**src/rtl/noise_ctrl_pkg.sv**
```systemverilog
// Shared types and constants for the noise generator load/run controller.
package noise_ctrl_pkg;

  localparam int unsigned TableBytes    = 128;
  localparam int unsigned TableWords    = TableBytes / 8;
  localparam int unsigned AddrW         = 8;
  // Word address of the optional checksum word for a full table (right after the table).
  localparam int unsigned ChkWordOffset = TableWords;

  typedef enum logic [2:0] {
    StIdle,
    StLoad,
    StDrain,
    StSettle,
    StRun,
    StDone
  } noise_ctrl_state_t;

endpackage

```
**src/rtl/noise_rd_tracker.sv**
```systemverilog
// Tracks outstanding OCM reads: a Depth-deep valid/address shift register.
module noise_rd_tracker
  import noise_ctrl_pkg::*;
#(
  parameter int unsigned Depth = 2
) (
  input  logic             clk,
  input  logic             rstn,
  input  logic             issue_i,
  input  logic [AddrW-1:0] addr_i,
  input  logic             flush_i,
  output logic             ret_valid_o,
  output logic [AddrW-1:0] ret_addr_o,
  output logic             empty_o
);

  logic [Depth-1:0] valid_q;
  logic [AddrW-1:0] addr_q [Depth];

  // Shift each issued read toward the return stage; flush drops everything in flight.
  always_ff @(posedge clk or negedge rstn) begin
    if (!rstn) begin
      valid_q <= '0;
      for (int i = 0; i < int'(Depth); i++) addr_q[i] <= '0;
    end else if (flush_i) begin
      valid_q <= '0;
    end else begin
      valid_q[0] <= issue_i;
      addr_q[0]  <= addr_i;
      for (int i = 1; i < int'(Depth); i++) begin
        valid_q[i] <= valid_q[i-1];
        addr_q[i]  <= addr_q[i-1];
      end
    end
  end

  assign ret_valid_o = valid_q[Depth-1];
  assign ret_addr_o  = addr_q[Depth-1];

  // Empty means nothing remains outstanding once the current return (if any) is consumed.
  always_comb begin
    empty_o = 1'b1;
    for (int i = 0; i < int'(Depth) - 1; i++) begin
      if (valid_q[i]) empty_o = 1'b0;
    end
  end

endmodule

```
**src/rtl/noise_load_ctrl.sv**
```systemverilog
// Noise generator sequencer: loads the distribution table from OCM, enables the
// generator, waits for done_wait and counts samples up to a programmed target.
// Optional: NOISE_LOAD_CHECKSUM_EN adds an XOR checksum word read after the table.
module noise_load_ctrl
  import noise_ctrl_pkg::*;
#(
  parameter int unsigned NUM_WORDS = TableWords,
  parameter int unsigned MEM_LAT   = 2,
  parameter int unsigned TIMEOUT   = 1024,
  parameter int unsigned CNT_W     = 32
) (
  input  logic             clk,
  input  logic             rstn,
  input  logic             start_i,
  input  logic             abort_i,
  input  logic [CNT_W-1:0] sample_target_i,
  output logic             ocm_rd_en_o,
  output logic [AddrW-1:0] ocm_rd_addr_o,
  input  logic [63:0]      ocm_rd_data_i,
  output logic [63:0]      mem_data_o,
  output logic [AddrW-1:0] location_o,
  output logic             load_mem_o,
  input  logic             done_wait_i,
  output logic             noise_en_o,
  input  logic             noise_out_valid_i,
  output logic             busy_o,
  output logic             done_o,
  output logic             err_o,
  output logic [CNT_W-1:0] sample_cnt_o
);

  localparam int unsigned TmoW = $clog2(TIMEOUT + 1);
`ifdef NOISE_LOAD_CHECKSUM_EN
  localparam logic [AddrW-1:0] LastAddr = AddrW'(NUM_WORDS);
`else
  localparam logic [AddrW-1:0] LastAddr = AddrW'(NUM_WORDS - 1);
`endif

  noise_ctrl_state_t state_q, state_d;
  logic [AddrW-1:0]  addr_q, addr_d;
  logic [CNT_W-1:0]  target_q, target_d;
  logic [CNT_W-1:0]  cnt_q, cnt_d;
  logic [TmoW-1:0]   tmo_q, tmo_d;
  logic              err_q, err_d;
  logic [63:0]       mem_data_q;
  logic [AddrW-1:0]  location_q;

  logic             trk_valid, trk_empty, fwd, ret_is_chk, chk_bad, accept;
  logic [AddrW-1:0] trk_addr;

  noise_rd_tracker #(
    .Depth (MEM_LAT)
  ) u_rd_tracker (
    .clk         (clk),
    .rstn        (rstn),
    .issue_i     (ocm_rd_en_o),
    .addr_i      (addr_q),
    .flush_i     (abort_i),
    .ret_valid_o (trk_valid),
    .ret_addr_o  (trk_addr),
    .empty_o     (trk_empty)
  );

  assign accept = (state_q == StIdle) & start_i & ~abort_i;

`ifdef NOISE_LOAD_CHECKSUM_EN
  logic [63:0] acc_q;

  assign ret_is_chk = (trk_addr == LastAddr);
  // The checksum word is always the last read, so it is returning when the tracker reports empty.
  assign chk_bad    = trk_valid & ret_is_chk & (acc_q != ocm_rd_data_i);

  // XOR-accumulate every forwarded table word of the current load.
  always_ff @(posedge clk or negedge rstn) begin
    if (!rstn)       acc_q <= '0;
    else if (accept) acc_q <= '0;
    else if (fwd)    acc_q <= acc_q ^ ocm_rd_data_i;
  end
`else
  assign ret_is_chk = 1'b0;
  assign chk_bad    = 1'b0;
`endif

  // Returns are discarded on abort; the checksum word never reaches the generator.
  assign fwd          = trk_valid & ~abort_i & ~ret_is_chk;
  assign load_mem_o   = fwd;
  assign mem_data_o   = fwd ? ocm_rd_data_i : mem_data_q;
  assign location_o   = fwd ? trk_addr : location_q;
  assign ocm_rd_addr_o = addr_q;
  assign busy_o       = (state_q != StIdle);
  assign err_o        = err_q;
  assign sample_cnt_o = cnt_q;

  // State and datapath registers.
  always_ff @(posedge clk or negedge rstn) begin
    if (!rstn) begin
      state_q    <= StIdle;
      addr_q     <= '0;
      target_q   <= '0;
      cnt_q      <= '0;
      tmo_q      <= '0;
      err_q      <= 1'b0;
      mem_data_q <= '0;
      location_q <= '0;
    end else begin
      state_q  <= state_d;
      addr_q   <= addr_d;
      target_q <= target_d;
      cnt_q    <= cnt_d;
      tmo_q    <= tmo_d;
      err_q    <= err_d;
      if (fwd) begin
        mem_data_q <= ocm_rd_data_i;
        location_q <= trk_addr;
      end
    end
  end

  // Next-state and control outputs; abort overrides everything and leaves err alone.
  always_comb begin
    state_d     = state_q;
    addr_d      = addr_q;
    target_d    = target_q;
    cnt_d       = cnt_q;
    tmo_d       = tmo_q;
    err_d       = err_q;
    ocm_rd_en_o = 1'b0;
    noise_en_o  = 1'b0;
    done_o      = 1'b0;
    if (abort_i) begin
      state_d = StIdle;
      addr_d  = '0;
    end else begin
      case (state_q)
        StIdle: begin
          if (start_i) begin
            target_d = sample_target_i;
            cnt_d    = '0;
            err_d    = 1'b0;
            addr_d   = '0;
            state_d  = StLoad;
          end
        end
        StLoad: begin
          ocm_rd_en_o = 1'b1;
          addr_d      = addr_q + 1'b1;
          if (addr_q == LastAddr) begin
            addr_d  = '0;
            state_d = StDrain;
          end
        end
        StDrain: begin
          if (trk_empty) begin
            tmo_d = '0;
            if (chk_bad) begin
              err_d   = 1'b1;
              state_d = StDone;
            end else begin
              state_d = StSettle;
            end
          end
        end
        StSettle: begin
          noise_en_o = 1'b1;
          if (done_wait_i) begin
            state_d = StRun;
          end else if (tmo_q == TmoW'(TIMEOUT - 1)) begin
            err_d   = 1'b1;
            state_d = StDone;
          end else begin
            tmo_d = tmo_q + 1'b1;
          end
        end
        StRun: begin
          noise_en_o = 1'b1;
          if (!done_wait_i) err_d = 1'b1;
          if (noise_out_valid_i && (cnt_q != '1)) begin
            cnt_d = cnt_q + 1'b1;
            if ((target_q != '0) && (cnt_q + 1'b1 == target_q)) state_d = StDone;
          end
        end
        StDone: begin
          done_o  = 1'b1;
          state_d = StIdle;
        end
        default: state_d = StIdle;
      endcase
    end
  end

endmodule

```
**config.mk**
```make
export PLATFORM = ihp-sg13g2
export DESIGN_NAME = noise_load_ctrl
export DESIGN_NICKNAME = d
export VERILOG_FILES = /design/src/rtl/noise_ctrl_pkg.sv /design/src/rtl/noise_rd_tracker.sv /design/src/rtl/noise_load_ctrl.sv
export SDC_FILE = /design/constraint.sdc
export NUM_CORES = 1
export LEC_CHECK = 0
export BUFFER_PORTS_ARGS = -buffer_cell sg13g2_buf_4
export CAP_MARGIN = 5
export CORE_ASPECT_RATIO = 0.8
export CORE_MARGIN = 30
export CORE_UTILIZATION = 35
export DETAILED_ROUTE_END_ITERATION = 8
export PLACE_DENSITY = 0.64
export SYNTH_ARGS = -nofsm -noshare
export SYNTH_HDL_FRONTEND = slang
export SYNTH_SLANG_ARGS = --single-unit
```
**constraint.sdc**
```tcl
create_clock -name clk -period 2 [get_ports clk]
set_clock_uncertainty 0.2 [all_clocks]
set_input_delay 0.2 -clock clk [delete_from_list [all_inputs] [get_ports clk]]
set_output_delay 0.2 -clock clk [all_outputs]
set_load 0.03 [all_outputs]
```
==> results of run 1 <==
## repair_timing
action                                  CTS  global route
pin swaps                                 1             6
hold buffers                            101             0
hold endpoints to repair                108             0
endpoints found under the setup margin   16            31
gates resized for setup                   1             9
cloned                                    0             0
setup buffers                             1             4
## through the flow
step           setup WS (ps)  instance area, um2  instances  hold slack [ps]
6_report                 106               23000       1284             87.5
3_5_place_dp            5.01               19700       1114             86.4
4_1_cts                 15.4               22900       1280             95.4
5_1_grt                0.545               23000       1284              110
2_1_floorplan           43.6               16200        847             63.5
3_3_place_gp            17.2               19700       1114             79.5
## metal layers
layer	vias up	track usage (%)
Metal3	107	12.8
Metal5	-	0
Metal2	3679	17.3
Metal1	3980	-
Metal4	0	0
## worst max-delay path by stage
| stage | depth (start not counted) | start | to |
|---|---|---|---|
| final | 7 | sample_cnt_o[0] | state_q[0] |
| after global routing | 8 | abort_i | ocm_rd_en_o |
| after CTS | 8 | sample_cnt_o[2] | state_q[0] |
| after detailed placement | 8 | sample_cnt_o[2] | state_q[0] |
| after global placement | 9 | sample_cnt_o[2] | state_q[0] |
| after floorplan | 10 | sample_cnt_o[5] | state_q[0] |
## synthesized netlist by cell type (all sizes together) (12+ instances only)
library cell,number
xnor2,24
nand2,46
inv,22
nor2,48
a21o,12
o21ai,96
a21oi,28
mux2,128
nor3,17
buf,78
nand3,26
nor4,24
dfrbpq,177
nand4,21
and2,23
## flip-flops by register name, indices dropped and copies added (netlist names)
signal / cells
state_q: 3
u_rd_tracker.valid_q: 2
mem_data_q: 64
u_rd_tracker.ret_addr_o: 8
ocm_rd_addr_o: 8
u_rd_tracker.addr_q: 8
location_q: 8
sample_cnt_o: 32
tmo_q: 11
err_o: 1
target_q: 32
## critical path: stages, from the launching register on
cell	delay [ps]
dfrbpq_1	240
and4_2	240
and4_1	250
and2_1	150
mux2_1	200
nor4_1	190
nand4_1	180
o21ai_1	110
## final cells by class
class | instances | area (um2)
clock buffer | 49 | 1500
inverter | 22 | 120
multi-input combinational | 570 | 6700
sequential | 177 | 8670
timing repair buffer | 451 | 5940
clock inverter | 15 | 81.6
fill | 2415 | 22300
## power groups by stage
stage	Combinational, mW	Sequential (mW)	Clock, mW
floorplan	2.15	6.59	0
global placement	3.62	6.75	0
detailed placement	3.64	6.78	0
CTS	3.80	6.74	3.63
global route	4.08	6.82	3.81
finish	3.81	6.74	3.61
## cells by family (layout without fill, tap and decap cells)
logic type                after synthesis  after routing
xor gates and xnor gates               34             34
muxes                                 128            128
buffers and inverters                 100            537
and+or+nand+nor                       262            262
DFF                                   177            177
AOI/OAI and AO/OA                     146            146
==> impl_results.md, run 1 <==
- Via density: 6.05
- Pins over their fanout limit: 1
- Top_reg_cell synth: dfrbpq_1
- Fmax: 528 MHz
- Worst r2r src: sample_cnt_o[0]
- Largest family of logic cells by synthesized area: simple AND/OR/NAND/NOR gates
- Core area: approximately 45000 um2
- Post-synthesis mux area share: around 14%
- Peak supply drop: 10600 uV
- Cell variety after synth: 31
- Antenna violations before repair: 0
- Lkg Pwr: 1620 nW
- Final setup violation count: 0
- Metal3 WL: 20600 um
- WL/cell: 34.2 um
- Highest metal used: Metal4
- Sequential share of the synthesized area: 53.6%
- RSZ-0062 raised after global routing: no
- WP data arrival: approximately 1900 ps
- Internal Power: 10.5 mW
- Setup crit end kind: register
- Drt pass-1 iters: 4
- IO Count: 220
- Commonest non-fill, non-tap cell in the layout: buf_4
- Final HPWL DP: 33100 um
- Post-synthesis sequential element count: between 150 and 200
- DRT Metal2 WL: 22700 um
- Grt total ovfl: 0
- DR WL Metal4: 602 um
- Power density over cell area: 615 nW/um2
- Failing checks: fanout limit
- Max Cap Viol: 0
- Clk pwr share: between 20% and 30%
- RD Place Congestion: 0.571
- Req. time, crit path: slightly above 2000 ps
- Share of layout cells above drive strength 1: 23.7%
- Sw Pwr: 3.62 mW
- Max Fanout on Critical Path: 7
- Post-Route WL: 43900 um
- Final Max Tran Viols: 0
- Compound-gate portion of the synthesized area: 8.64%
- Syn_nets: 949
- Final Total Pwr: 14.2 mW
- Most area-hungry cell type in the Yosys netlist: dfrbpq_1
- Post-Syn Area: ~16000 um2
- Startpoint types: register
- Top cell type's share of synthesized area: 53.6%
- Area delta synth->final: 42.4%
- Port bufs: 219
- CTS max path bufs: 3
- Clock Latency Late Sink: approximately 380 ps
- Global-route usage over all layers: 7.41%
- Post-synthesis xor/xnor area fraction: 3.05%
- Total CTS buffers: approximately 50
- Status: finished, violations left
- Die W: 300 um
- Root Buffer Master: buf_8
- Syn Inst Count: 847
- Iter 0 DRT Violations: 331
- Largest net degree at the start of global routing: 17
- Hold Path Sink: u_rd_tracker.addr_q[11]
- CP Class: reg -> reg
- Reg clk slew, reported paths: 30 ps
- Final core occ: 50.8%
- Via count: 7766
- H-tree depth: 5
- Hold Crit Depth: 2
- DRC viols: 0
- Number of inserted diodes: 0
- Flop pwr share: around 48%
- Gate power share: 26.9%
- Antenna-violating nets left: 0
- Tcrit/Tclk final: 94.7%
- Total Nets Final: around 1400
- TritonCTS clock tree: built
- Die Ht: 252 um
- Synth area leaders: dfrbpq_1 54%, mux2_1 14%, o21ai_1 5.4%
- Syn Area/Cell: between 15 and 20 um2
- Worst slew pin tran: 327 ps
- Clk sink count: 177
- Final Hold Viols: 0
- Worst Hold Class: reg -> reg
- Setup_tns: 0 ps
- First-pass GRT wire length: roughly 64000 um
- Fin crit period: 1890 ps
- Max transition margin: just under 90%
- Die area: 75700 um2
- # Taps: 0
- Switch share: 25.6%
- RR Endpoint: state_q[0]
- FF-to-FF setup slack: 110 ps
- Site Rows: 50
- Initial Utilization: a little over a third
- Hold_sp: u_rd_tracker.addr_q[11]
- Yosys warns: 1
- Most frequent cells in the layout: 220 x buf_4, 175 x dfrbpq_1, 128 x mux2_1
- Simple-Gate Fraction of Synth Area: around 15%
- Vias in the first global route: 8226
- Reg2reg path depth: 7
Power figures use the tool's default switching activity.
==> run 2: changes to the inputs <==
--- a/config.mk
+++ b/config.mk
@@ -5,13 +5,14 @@
 export SDC_FILE = /design/constraint.sdc
 export NUM_CORES = 1
 export LEC_CHECK = 0
-export BUFFER_PORTS_ARGS = -buffer_cell sg13g2_buf_4
+export BUFFER_PORTS_ARGS = -buffer_cell sg13g2_buf_2
 export CAP_MARGIN = 5
 export CORE_ASPECT_RATIO = 0.8
 export CORE_MARGIN = 30
 export CORE_UTILIZATION = 35
 export DETAILED_ROUTE_END_ITERATION = 8
 export PLACE_DENSITY = 0.64
+export SLEW_MARGIN = 20
 export SYNTH_ARGS = -nofsm -noshare
 export SYNTH_HDL_FRONTEND = slang
 export SYNTH_SLANG_ARGS = --single-unit
==> run 2 against run 1 <==
  * The run ends with hold timing, fanout limit unresolved
  * Sequential power about the same
  * Die area unchanged
  * Core utilization down 2.6 points
  * Power down 2.8%
==> impl_results.md, run 2 (synthesis gave the netlist of run 1 again) <==
- Reg clk slew, reported paths: 30 ps (about the same)
- Share of layout cells above drive strength 1: 24.6% (+0.93 points)
- Core area: 45400 um2 (unchanged)
- Die Ht: 252 um (unchanged)
- Crit-path cells: and4_2, and4_1, and2_1, mux2_1, nor4_1, nand4_1, o21ai_1
- Final setup violation count: 0 (unchanged)
- Clk sink count: 177 (unchanged)
- Port bufs: 219 (unchanged)
- Initial Utilization: 35.6% (unchanged)
- Drt pass-1 iters: 4 (unchanged)
- Final core occ: 48.2% (-2.6 points)
- Max Cap Viol: 0 (unchanged)
- Final HPWL DP: 32400 um (-2.3%)
- Fin crit period: 1890 ps (-4.29 ps)
- CP Class: reg -> reg
- Area delta synth->final: 35.2%
- Final Total Pwr: 13.8 mW (-2.8%)
- # Taps: 0 (unchanged)
- Status: finished, violations left
- Largest net degree at the start of global routing: 17 (unchanged)
- Setup_tns: 0 ps (unchanged)
- Total Nets Final: 1373 (unchanged)
- Clock Latency Late Sink: 380 ps (about the same)
- IO Count: 220 (unchanged)
- Largest Register: mem_data_q
- Root Buffer Master: buf_8
- Max transition margin: 86.9% (-0.097 points)
- Site Rows: 50 (unchanged)
- Iter 0 DRT Violations: 360 (+8.8%)
- Global-route usage over all layers: 7.10% (-0.32 points)
- Grt total ovfl: 0 (unchanged)
- RSZ-0062 raised after global routing: yes
- RD Place Congestion: 0.576 (+0.81%)
- H-tree depth: 5 (unchanged)
- Post-Route WL: 42400 um (-3.4%)
- WL/cell: 33.0 um (-3.4%)
- Reg2reg path depth: 7 (unchanged)
- Tcrit/Tclk final: 94.5% (-0.21 points)
- Final Max Tran Viols: 0 (unchanged)
- Failing checks: hold timing, fanout limit
- Req. time, crit path: 2020 ps (-30 ps)
- Via count: 7685 (-1.0%)
- TritonCTS clock tree: built
- Slowest CP cell: and4_2
- Most frequent cells in the layout: 239 x buf_2, 175 x dfrbpq_1, 128 x mux2_1
- Power density over cell area: 629 nW/um2 (+2.3%)
- Die area: 75700 um2 (unchanged)
- Final Hold Viols: 1 (+1)
- Max FFs per register: 64 (unchanged)
- Max Fanout on Critical Path: 6 (-1)
- Antenna violations before repair: 0 (unchanged)
- Via density: 5.99 (-1.0%)
- Die W: 300 um (unchanged)
- DRC viols: 0 (unchanged)
- Commonest non-fill, non-tap cell in the layout: buf_2
- Fmax: 529 MHz (+0.23%)
- Total CTS buffers: 49 (unchanged)
- CTS max path bufs: 3 (unchanged)
- Lkg Pwr: 1650 nW (+2.1%)
- Worst slew pin tran: 329 ps (+2.43 ps)
- Setup crit end kind: register
- Vias in the first global route: 8202 (-0.29%)
- Hold Slack: -9.51 ps (-97.1 ps)
- Peak supply drop: 6340 uV (-40%)
- Pins over their fanout limit: 1 (unchanged)
- First-pass GRT wire length: 61900 um (-3.4%)
- Worst Hold Class: in -> async
- Antenna-violating nets left: 0 (unchanged)
- FF-to-FF setup slack: 110 ps (about the same)
- Max incr delay on CP: 240 ps (about the same)
- Worst r2r src: sample_cnt_o[6]
- Number of inserted diodes: 0 (unchanged)
- CP Launch Point: sample_cnt_o[6]
- Startpoint types: register
- WP data arrival: 1910 ps (-30 ps)
-- run 2: cell types whose count changed in the layout (fill, tap and decap cells not counted), moves of 5 or more --
cell	before	now
buf_1	107	101
buf_2	15	239
buf_4	220	6
dlygate4sd3_1	101	96
-- run 2: area by class of cell --
| class | instances | area, um2 |
|---|---|---|
| fill | 2517 | 23500 |
| sequential | 177 | 8670 |
| clock buffer | 49 | 1500 |
| timing repair buffer | 451 | 4770 |
| multi-input combinational | 570 | 6710 |
| clock inverter | 15 | 81.6 |
| inverter | 22 | 120 |
-- run 2: final timing paths --
kind / to
worst min-delay path: tmo_q[4]
max in group asynchronous: target_q[24]
worst max register to register: state_q[0]
worst max-delay path: state_q[0]
worst min register to register: tmo_q[9]
min in group clk: sample_cnt_o[21]
-- run 2: metal layers --
layer / GRT usage [%] / vias up / wire (um)
Metal3: 12.6 / 105 / 20600
Metal1: - / 3980 / -
Metal2: 16.0 / 3600 / 21100
Metal5: 0 / - / 0
Metal4: 0.0387 / 0 / 709
-- run 2: worst max-delay path, delay by kind of cell (launching register included) --
family,cells,cell delay [ps]
flops,1,230
simple gates,5,980
compound gates,1,140
mux,1,190
-- run 2: metrics by stage --
step / cell area (um2) / std cells / setup WS (ps)
floorplan: 16200 / 847 / 43.6
global placement: 18500 / 1112 / -44.5
detailed placement: 18500 / 1112 / -83.2
CTS: 21700 / 1276 / 11.3
global route: 21900 / 1284 / -7.07
finish: 21900 / 1284 / 110
-- run 2: timing repair --
action | CTS | global route
setup endpoints to repair | 5 | 19
pin swaps | 3 | 12
endpoints found under the hold margin | 96 | 0
setup buffers | 4 | 8
gates cloned | 0 | 0
resized for setup | 2 | 15
hold buffers | 96 | 0
-- run 2: where the power goes --
group	internal [mW]	total (mW)	switching, mW
combinational	1.52	3.41	1.89
clock	2.40	3.61	1.22
sequential	6.27	6.73	0.459
